[config.mk]
export PLATFORM = ihp-sg13g2
export DESIGN_NAME = hazard_sequencer
export DESIGN_NICKNAME = d
export VERILOG_FILES = /design/src/rtl/hazard_sequencer.sv
export SDC_FILE = /design/constraint.sdc
export NUM_CORES = 1
export LEC_CHECK = 0
export ABC_AREA = 1
export BUFFER_PORTS_ARGS = -buffer_cell sg13g2_buf_2
export CELL_PAD_IN_SITES_DETAIL_PLACEMENT = 0
export CELL_PAD_IN_SITES_GLOBAL_PLACEMENT = 1
export CORE_MARGIN = 24
export CORE_UTILIZATION = 39
export CTS_CLUSTER_SIZE = 8
export DETAILED_ROUTE_END_ITERATION = 8
export PLACE_DENSITY_LB_ADDON = 0.1
export SLEW_MARGIN = 20
export SYNTH_ARGS = -nofsm -noshare
export SYNTH_HDL_FRONTEND = slang
export SYNTH_SLANG_ARGS = --single-unit
[constraint.sdc]
create_clock -name clk -period 1.4 [get_ports clk]
set_input_delay 0.07 -clock clk [delete_from_list [all_inputs] [get_ports clk]]
set_output_delay 0.07 -clock clk [all_outputs]
set_load 0.005 [all_outputs]
[src/rtl/hazard_sequencer.sv]
// hazard_sequencer: pipeline hazard controller beside the decode-stage
// forwarding logic. Detects load-use, taken-branch and multi-cycle mul/div
// occupancy and drives the stage enable, bubble and flush strobes. Keeps a
// saturating count of cycles in which the PC was held.
//
// Optional feature macro: HAZARD_SEQ_MULDIV_EN
//   defined   -> MD_BUSY state, md_cnt down-counter and mul/div stalling built
//   undefined -> ExMulDivStart ignored, FSM never leaves RUN, Busy stays 0,
//                EXMEMBubble is 0 outside reset

module hazard_sequencer #(
    parameter int MULDIV_CYCLES = 4,
    parameter int CNT_W         = 16
) (
    input  logic             clk,
    input  logic             rst,
    input  logic [0:5]       DecRs1,
    input  logic [0:5]       DecRs2,
    input  logic             DecUsesRs1,
    input  logic             DecUsesRs2,
    input  logic [0:5]       ExRd,
    input  logic             ExIsLoad,
    input  logic             ExBranchTaken,
    input  logic             ExMulDivStart,
    output logic             PCWe,
    output logic             IFIDWe,
    output logic             IFIDFlush,
    output logic             IDEXWe,
    output logic             IDEXBubble,
    output logic             EXMEMBubble,
    output logic             Busy,
    output logic [0:CNT_W-1] StallCount
);

`ifdef HAZARD_SEQ_MULDIV_EN
    localparam logic MULDIV_EN = 1'b1;
`else
    localparam logic MULDIV_EN = 1'b0;
`endif

    localparam logic [3:0]       MD_LOAD  = 4'(MULDIV_CYCLES - 2);
    localparam logic [0:CNT_W-1] CNT_MAX  = '1;

    typedef enum logic {
        RUN     = 1'b0,
        MD_BUSY = 1'b1
    } state_t;

    state_t            r_state;
    logic [3:0]        r_mdCnt;
    logic [0:CNT_W-1]  r_stallCount;

    logic              w_loadUse;
    logic              w_mdStart;

    // Hazard qualifiers; register 0 never creates a dependency and the
    // mul/div start is masked off entirely when that feature is not built.
    always_comb begin
        w_loadUse = ExIsLoad && (ExRd != 6'd0) &&
                    ((DecUsesRs1 && (DecRs1 == ExRd)) ||
                     (DecUsesRs2 && (DecRs2 == ExRd)));
        w_mdStart = MULDIV_EN && ExMulDivStart;
    end

    // Mealy stage-control strobes: reset forces everything safe, then
    // occupancy > mul/div start > taken branch > load-use.
    always_comb begin
        PCWe        = 1'b1;
        IFIDWe      = 1'b1;
        IFIDFlush   = 1'b0;
        IDEXWe      = 1'b1;
        IDEXBubble  = 1'b0;
        EXMEMBubble = 1'b0;
        Busy        = 1'b0;
        if (rst) begin
            PCWe        = 1'b0;
            IFIDWe      = 1'b0;
            IDEXWe      = 1'b0;
            IFIDFlush   = 1'b1;
            IDEXBubble  = 1'b1;
            EXMEMBubble = 1'b1;
        end else if (r_state == MD_BUSY) begin
            PCWe        = 1'b0;
            IFIDWe      = 1'b0;
            IDEXWe      = 1'b0;
            EXMEMBubble = 1'b1;
            Busy        = 1'b1;
        end else if (w_mdStart) begin
            PCWe        = 1'b0;
            IFIDWe      = 1'b0;
            IDEXWe      = 1'b0;
            EXMEMBubble = 1'b1;
        end else if (ExBranchTaken) begin
            IFIDFlush   = 1'b1;
            IDEXBubble  = 1'b1;
        end else if (w_loadUse) begin
            PCWe        = 1'b0;
            IFIDWe      = 1'b0;
            IDEXBubble  = 1'b1;
        end
    end

    // Occupancy FSM: the start cycle is the first stall, then md_cnt runs
    // from MULDIV_CYCLES-2 down to 0 in MD_BUSY; new starts there are dropped.
    always_ff @(posedge clk) begin
        if (rst) begin
            r_state <= RUN;
            r_mdCnt <= 4'd0;
        end else begin
            case (r_state)
                RUN: begin
                    if (w_mdStart) begin
                        r_state <= MD_BUSY;
                        r_mdCnt <= MD_LOAD;
                    end
                end
                MD_BUSY: begin
                    if (r_mdCnt == 4'd0) begin
                        r_state <= RUN;
                    end else begin
                        r_mdCnt <= r_mdCnt - 4'd1;
                    end
                end
                default: begin
                    r_state <= RUN;
                    r_mdCnt <= 4'd0;
                end
            endcase
        end
    end

    // Performance counter of PC-hold cycles, sticking at all-ones.
    always_ff @(posedge clk) begin
        if (rst) begin
            r_stallCount <= '0;
        end else if (!PCWe && (r_stallCount != CNT_MAX)) begin
            r_stallCount <= r_stallCount + CNT_W'(1);
        end
    end

    assign StallCount = r_stallCount;

endmodule

Word-level counts from Yosys, hierarchy flattened
Cells that the tools add are included.
Storage, ports and cells
  register bits: 21
  word-level logic and storage cells: 40
  input port bits: 25
Operators by class
  reductions and logical operators: 10
  muxes and demuxes: 20
  eq/ne operators: 4
  add/subtract/negate cells: 2
  bitwise gates (word level): 1
Operators with widths (count)
  $mux W1: 17
  $add A16 B1 Y16 const B: 1
  $ne A16 B16 Y1 const B: 1
  $eq A6 B6 Y1: 2
  $mux W4: 2
  $reduce_bool A6 Y1: 1
  $logic_and A1 B1 Y1: 5
  $logic_not A4 Y1: 1
  $sub A4 B1 Y4 const B: 1
  $ne A2 B2 Y1 const B: 1
  $pmux W1 S2: 1
  $reduce_and A2 Y1: 1
  $logic_not A1 Y1: 1
  $logic_or A1 B1 Y1: 1
  $not A1 Y1: 1

Depth between registers and ports, before layout
Gate-level depths: netlist of run 1.
  depth after elaboration: 10
  depth in mapped cells: 13

Least setup slack after synthesis of run 1
OpenSTA, ideal clock, no wires.
  kind: register -> register
  start point: register r_stallCount, in the netlist StallCount[15]
  end point: register r_stallCount, in the netlist StallCount[15]
  period minus slack after synthesis: 1.305 ns
  data arrival time: 1.187 ns
  setup slack: 0.095 ns
  required time: 1.282 ns
  setup time: 0.118 ns
  stages on the path, launching flop included: 11
  path buffers: 2
  path through: dfrbpq_1 > nand3_1 > nor3_2 > nand4_1 > nor3_2 > nand4_1 > buf_4 > buf_16 > nand3_1 > nand2_2 > nor2_2
On the way
  cells in the longest elaborated chain, start to end: 2
  elaborated cells on any way between the ends: 3
  those cells by class: add/sub (1); eq/ne (1); reduce/logical (1)
RTL lines
  start: declaration: RTL line 51  | logic [0:CNT_W-1] r_stallCount;
  start signal: assignment: RTL line 137  | r_stallCount <= r_stallCount + CNT_W'(1);
  parallel branches: the longest is 2 deep, another holds $add A16 B1 Y16
Parallel ways; which one is timed is not known.
A chain may end at the register's enable or synchronous reset.

Worst setup path in the final report of run 1
  start point: register r_stallCount, in the netlist StallCount[15]
  end point: register r_stallCount, in the netlist StallCount[2]
The elaborated chain is that of the path after synthesis.

==> metrics.md, run 1 <==
| Metric | Value |
|---|---|
| Status | complete, no violations |
| Cell family with most CP delay | simple AND/OR/NAND/NOR gates |
| Row cnt | 21 |
| WL final | between 5000 and 6000 µm |
| Taps Inserted | 0 |
| Switching power total | between 0.0002 and 0.00025 W |
| Seq/Total Area, Yosys | 39.3% |
| Arrival time at the worst endpoint | around 1.5 ns |
| Comb pwr share | 9.7% |
| Sw Share | between 10% and 20% |
| Fin. max-slew vios | 0 |
| Die width | ~130 µm |
| Fin area | ~3400 µm² |
| Core area | around 6500 µm² |
| Finished Core Util | 52.1% |
| Synth Register Bits | 21 |
| NumNets Final | 312 |
| Bufs and invs on worst path | 0 |
| DR iter-0 viols | 48 |
| Die extent in y | 130 µm |
| Worst-path maximum fanout | 4 |
| Max Cap Viol | 0 |
| CTS Sinks | 21 |
| Int Power | 0.00101 W |
| First-pass GRT wire length | 8400 µm |
| Final setup fails | 0 |
| CTS tree | built |
| Combinational family with the most area after synthesis | simple AND/OR/NAND/NOR gates |
| Fin crit period | 1.38 ns |
| Post-synthesis cell count | 197 |
| Sequential share of power | around two thirds |
| Tcrit/Tclk final | a little over nine tenths |
| H-tree Lvls | 2 |
| CTS Root Cell | buf_4 |
| Area of placed instances | roughly 3200 µm² |
| TritonCTS Buffers | 5 |
| Pwr dens | ~360 nW/µm² |
| Post-synthesis mux area share | 0% |
| Routed length per instance | 19.1 µm |
| Mean area per synthesized cell | 13.3 µm² |
| RSZ-0062 raised after global routing | true |
| Cell Area, Synth | between 2000 and 3000 µm² |
| Compound-Gate Fraction of Synth Area | ~7.7% |
| DR vias | between 1000 and 1500 |
| Grt ovf | 0 |
| Simple-gate share of the synthesized area | roughly 36% |
| Maximum vdd drop | roughly 3.7 mV |
| Vias in the first global route | around 1400 |
| Data required, critical path | around 1.5 ns |
| DRC violations left | 0 |
| Unique masters post-synth | 24 |
| Commonest non-fill, non-tap cells in the layout | buf_2, inv_1, nand2_1 |
| Xor and xnor area share after synthesis | around 6.1% |
| Most common cell after layout, fill and taps aside | buf_2 |
| Initial Utilization | 40.4% |
| Slowest CP cell | dfrbpq_2 |
| Gpl congestion | 0.488 |
| Crit path cell chain | nand2_2 > nor3_2 > nand4_1 > nor3_2 > nand3_1 > nor3_2 > nor3_1 > nor2b_1 > nor2_1 |
| First drt pass iteration count | 4 |
| Max-fanout violation count | 0 |
| Die area | roughly 17000 µm² |
| Clock skew | ~0.0043 ns |
| Register clock-pin slew on the reported worst setup and hold paths | 0.05 ns |
| GRT Util Overall | approximately 4.4% |
| Final hold vios | 0 |
| Synth warn | 1 |
| Startpoint types | register |
| Max Fclk | 727 MHz |
| Skew-Pair Late Insertion Delay | roughly 0.20 ns |
| Post-CTS Hold Buffers | 0 |
| I/O pins | 48 |
| Via density | about 4.7 |
| Worst setup path class | reg -> reg |
| Max transition margin | between 90% and 100% |
| Initial antenna violation count | 0 |
| Lkg Pwr | ~200 nW |
| Area delta synth->final | 28.9% |
| Slew @ Worst Pin | roughly 0.22 ns |
| Pin count of the biggest net entering global routing | 9 |
| Fraction of layout cells with a size suffix above 1 | approximately 28% |
| Number of antenna diodes | 0 |
| Tightest Hold Check Type | in -> reg |
| Largest stage delay on the critical path | approximately 0.21 ns |
| Bufs on Longest Clock Path | 2 |
| Post-route ant nets | 0 |
| DP Wirelength | approximately 4500 µm |
| CP endpoint kind | register |
| IO buf count | 46 |
| Clock power frac | 22.9% |
| Most frequent CP cell | nor3_2 |
repair_timing:
item / 4_1_cts / 5_1_grt
pin swaps: 0 / 7
resized for setup: 1 / 10
setup endpoints to repair: 1 / 16
setup buffers: 0 / 6
Yosys cell counts:
master	n	area (µm²)
tiehi	1	7.26
inv_2	1	7.26
nor2b_1	5	45.4
nor2_1	15	109
a21oi_1	15	136
nand4_1	4	43.5
buf_1	2	14.5
inv_1	29	158
nor2_2	2	21.8
nor3_1	7	63.5
nand2b_1	7	63.5
a21oi_2	2	29.0
xor2_1	6	87.1
buf_16	1	45.4
nand2_2	5	54.4
buf_8	1	23.6
nand3_1	23	209
nor3_2	5	81.6
buf_4	2	29.0
xnor2_1	5	72.6
nor4_1	1	10.9
nand2_1	33	240
dfrbpq_1	21	1030
o21ai_1	4	36.3
final timing paths:
kind	start	to	slack, ns	depth (start not counted)
setup / recovery	StallCount[15]$_SDFFE_PP0P_	StallCount[2]$_SDFFE_PP0P_	0.02	9
hold / removal	rst	StallCount[5]$_SDFFE_PP0P_	0.05	2
setup reg to reg	StallCount[15]$_SDFFE_PP0P_	StallCount[2]$_SDFFE_PP0P_	0.02	9
hold reg to reg	r_mdCnt[3]$_SDFFE_PP0P_	r_mdCnt[3]$_SDFFE_PP0P_	0.30	2
metal layers:
metal   GRT usage, %  vias to the layer above  wire [µm]
Metal5             0                        -          0
Metal4             0                        0         89
Metal3          7.15                       13       2280
Metal2          10.9                      540       3120
Metal1             -                      803          -
final cells by class:
type,count,area (µm²)
inverters,30,165
clock inverters,3,16.3
repair buffers,69,599
clock buffers,5,72.6
fillers,429,3100
multi-input cells,139,1330
flip-flops and latches,21,1030
tie cells,21,152
per-stage QoR:
stage	power, W	setup WS (ns)	std cells	setup TNS, ns	hold slack, ns
6_report	0.00123	0.0236	288	0	0.0549
5_1_grt	0.00128	-0.0793	288	-0.846	0.0656
4_1_cts	0.00124	0.00378	282	0	0.0615
3_5_place_dp	0.000953	0.0275	274	0	0.274
3_3_place_gp	0.000952	0.0620	274	0	0.268
2_1_floorplan	0.000901	0.0953	217	0	0.123
power by group through the flow:
| stage | Combinational [W] | Sequential (W) | Clock [W] |
|---|---|---|---|
| finish | 0.000119 | 0.000826 | 0.000280 |
| global placement | 0.000118 | 0.000835 | 0 |
| detailed placement | 0.000118 | 0.000835 | 0 |
| global route | 0.000137 | 0.000825 | 0.000319 |
| CTS | 0.000119 | 0.000824 | 0.000294 |
| floorplan | 0.0000661 | 0.000835 | 0 |
sequential cells by signal, summed over array words and instances, names as in the netlist:
signal	count
StallCount	16
r_mdCnt	4
r_state	1
logic make-up (layout without fill, tap and decap cells):
group	Yosys count	after routing
other	1	21
AOI/OAI and AO/OA	21	21
and+or+nand+nor	107	107
buffers and inverters	36	107
DFF	21	21
xor gates and xnor gates	11	11
Power figures use the tool's default switching activity.
==> run 2: changes to the inputs <==
--- a/config.mk
+++ b/config.mk
@@ -10,7 +10,8 @@
 export CELL_PAD_IN_SITES_DETAIL_PLACEMENT = 0
 export CELL_PAD_IN_SITES_GLOBAL_PLACEMENT = 1
 export CORE_MARGIN = 24
-export CORE_UTILIZATION = 39
+export CORE_UTILIZATION = 40
+export CTS_BUF_LIST = sg13g2_buf_8
 export CTS_CLUSTER_SIZE = 8
 export DETAILED_ROUTE_END_ITERATION = 8
 export PLACE_DENSITY_LB_ADDON = 0.1
==> run 2 against run 1 <==
Setup slack better by 0.079 ns. Clock power up 56%. Flip-flop and latch count unchanged. Sequential power about the same. First-iteration DRC count unchanged. Utilization up 3.6 points. Via count up 0.74%. Worst hold slack better by 0.039 ns. Critical endpoint is now StallCount[4]$_SDFFE_PP0P_.
==> metrics.md, run 2 (synthesized netlist as in run 1, its figures left out) <==
| Metric | Value |
|---|---|
| Status | complete, no violations |
| Routed length per instance | 19.1 µm (+0.11%) |
| GRT Util Overall | 4.79% (+0.39 points) |
| Clock skew | 0.00163 ns (-0.00272 ns) |
| Tcrit/Tclk final | 92.7% (-5.7 points) |
| CTS tree | built |
| Int Power | 0.00115 W (+13%) |
| Grt ovf | 0 (unchanged) |
| DRC violations left | 0 (unchanged) |
| Max transition margin | 91.6% (+0.36 points) |
| Slew @ Worst Pin | 0.211 ns (-0.00896 ns) |
| Pin count of the biggest net entering global routing | 9 (unchanged) |
| Maximum vdd drop | 3.81 mV (+4.2%) |
| Data required, critical path | 1.43 ns (-0.05 ns) |
| Pwr dens | 408 nW/µm² (+12%) |
| Most common cell after layout, fill and taps aside | buf_2 |
| Commonest non-fill, non-tap cells in the layout | buf_2, nand2_1, inv_1 |
| Initial Utilization | 42.9% (+2.5 points) |
| Tightest Hold Check Type | in -> reg |
| Via density | 4.74 (+0.74%) |
| Worst setup path class | reg -> reg |
| Gpl congestion | 0.486 (-0.47%) |
| Number of antenna diodes | 0 (unchanged) |
| Lkg Pwr | 178 nW (-11%) |
| H-tree Lvls | 2 (unchanged) |
| Worst-path maximum fanout | 4 (unchanged) |
| Switching power total | 0.000235 W (+12%) |
| Metal4 routed WL | 14 µm (-84%) |
| Skew-Pair Late Insertion Delay | 0.14 ns (-0.06 ns) |
| CTS Root Cell | buf_8 |
| Final non-filler cell total | 288 (unchanged) |
| Post-route ant nets | 0 (unchanged) |
| R2R depth | 9 (unchanged) |
| DP Wirelength | 4590 µm (+3.2%) |
| Die area | 16600 µm² (-1.6%) |
| Max Cap Viol | 0 (unchanged) |
| Clock power frac | 31.5% (+8.6 points) |
| First drt pass iteration count | 4 (unchanged) |
| Register clock-pin slew on the reported worst setup and hold paths | 0.03 ns (-0.02 ns) |
| Fin. max-slew vios | 0 (unchanged) |
| Hold WS | 0.0934 ns (+0.0385 ns) |
| Bufs on Longest Clock Path | 2 (unchanged) |
| Routed length on Metal2 | 3180 µm (+2.2%) |
| CP endpoint kind | register |
| Initial antenna violation count | 0 (unchanged) |
| WL final | 5490 µm (+0.11%) |
| Fraction of layout cells with a size suffix above 1 | 26.4% (-1.4 points) |
| CTS Sinks | 21 (unchanged) |
| Routed wl Metal3 | 2300 µm (+0.61%) |
| Taps Inserted | 0 (unchanged) |
| Sw Share | 17.0% (-0.20 points) |
| Area delta synth->final | 29.7% |
| Max Fclk | 771 MHz (+6.1%) |
| First-pass GRT wire length | 8660 µm (+3.2%) |
| Final Total Pwr | 0.00138 W (+13%) |
| DR iter-0 viols | 48 (unchanged) |
| Final hold vios | 0 (unchanged) |
| Comb pwr share | 8.5% (-1.2 points) |
| Die width | 129 µm (-0.79%) |
| NumNets Final | 312 (unchanged) |
| Core area | 6100 µm² (-5.9%) |
| Fin crit period | 1.30 ns (-0.0791 ns) |
| Sequential share of power | 59.9% (-7.5 points) |
| Row cnt | 20 (-4.8%) |
| IO buf count | 46 (unchanged) |
| Max-fanout violation count | 0 (unchanged) |
| Placed cells | 274 (unchanged) |
| Hold Path Depth | 2 (unchanged) |
| Die extent in y | 129 µm (-0.79%) |
| Post-CTS Hold Buffers | 0 (unchanged) |
| Final setup fails | 0 (unchanged) |
| Vias in the first global route | 1433 (+4.2%) |
| TritonCTS Buffers | 5 (unchanged) |
| I/O pins | 48 (unchanged) |
| DR vias | 1366 (+0.74%) |
| Arrival time at the worst endpoint | 1.33 ns (-0.13 ns) |
| Startpoint types | register |
| Max FFs per register | 16 (unchanged) |
run 2: worst paths after layout:
path                                    start                         end  slack [ns]
hold / removal                            rst  StallCount[5]$_SDFFE_PP0P_        0.09
setup reg to reg  StallCount[14]$_SDFFE_PP0P_  StallCount[4]$_SDFFE_PP0P_        0.10
setup / recovery  StallCount[14]$_SDFFE_PP0P_  StallCount[4]$_SDFFE_PP0P_        0.10
hold reg to reg       r_mdCnt[3]$_SDFFE_PP0P_     r_mdCnt[3]$_SDFFE_PP0P_        0.29
run 2: layer usage:
layer	share of wire, %	GRT usage (%)
Metal2	58	12.5
Metal3	42	7.29
Metal4	0.25	0
Metal5	0	0
run 2: power groups by stage:
stage               Clock (W)  Combinational [W]  Sequential (W)
floorplan                   0          0.0000661        0.000835
detailed placement          0           0.000119        0.000834
CTS                  0.000451           0.000119        0.000827
global route         0.000472           0.000137        0.000829
global placement            0           0.000118        0.000834
finish               0.000437           0.000118        0.000829
run 2: stage by stage:
step	util (%)	cell area [µm²]	setup TNS, ns	setup slack, ns
after floorplan	-	2760	0	0.0953
after global routing	55.7	3390	-0.0265	-0.00769
after CTS	54.7	3330	0	0.0778
final	55.7	3390	0	0.103
after global placement	52.5	3200	0	0.0981
after detailed placement	52.5	3200	0	0.0941
run 2: cell type report:
type                            count  area (µm²)
Clock buffer                        5         118
Clock inverter                      3        16.3
Fill cell                         385        2700
Inverter                           30         169
Multi-Input combinational cell    139        1310
Sequential cell                    21        1040
Tie cell                           21         152
Timing Repair Buffer               69         593
run 2: critical path, stage by stage, from the launching register on:
cell      delay [ns]
dfrbpq_2        0.19
nand2_2         0.07
nor3_2          0.09
nand4_1         0.17
nor3_2          0.18
nand3_1         0.18
nor3_2          0.15
nor3_1          0.06
nor2b_1         0.06
nor2_1          0.03
run 2: timing repair:
action / 4_1_cts / 5_1_grt
setup endpoints to repair: 0 / 12
setup buffers: 0 / 6
resized for setup: 0 / 8
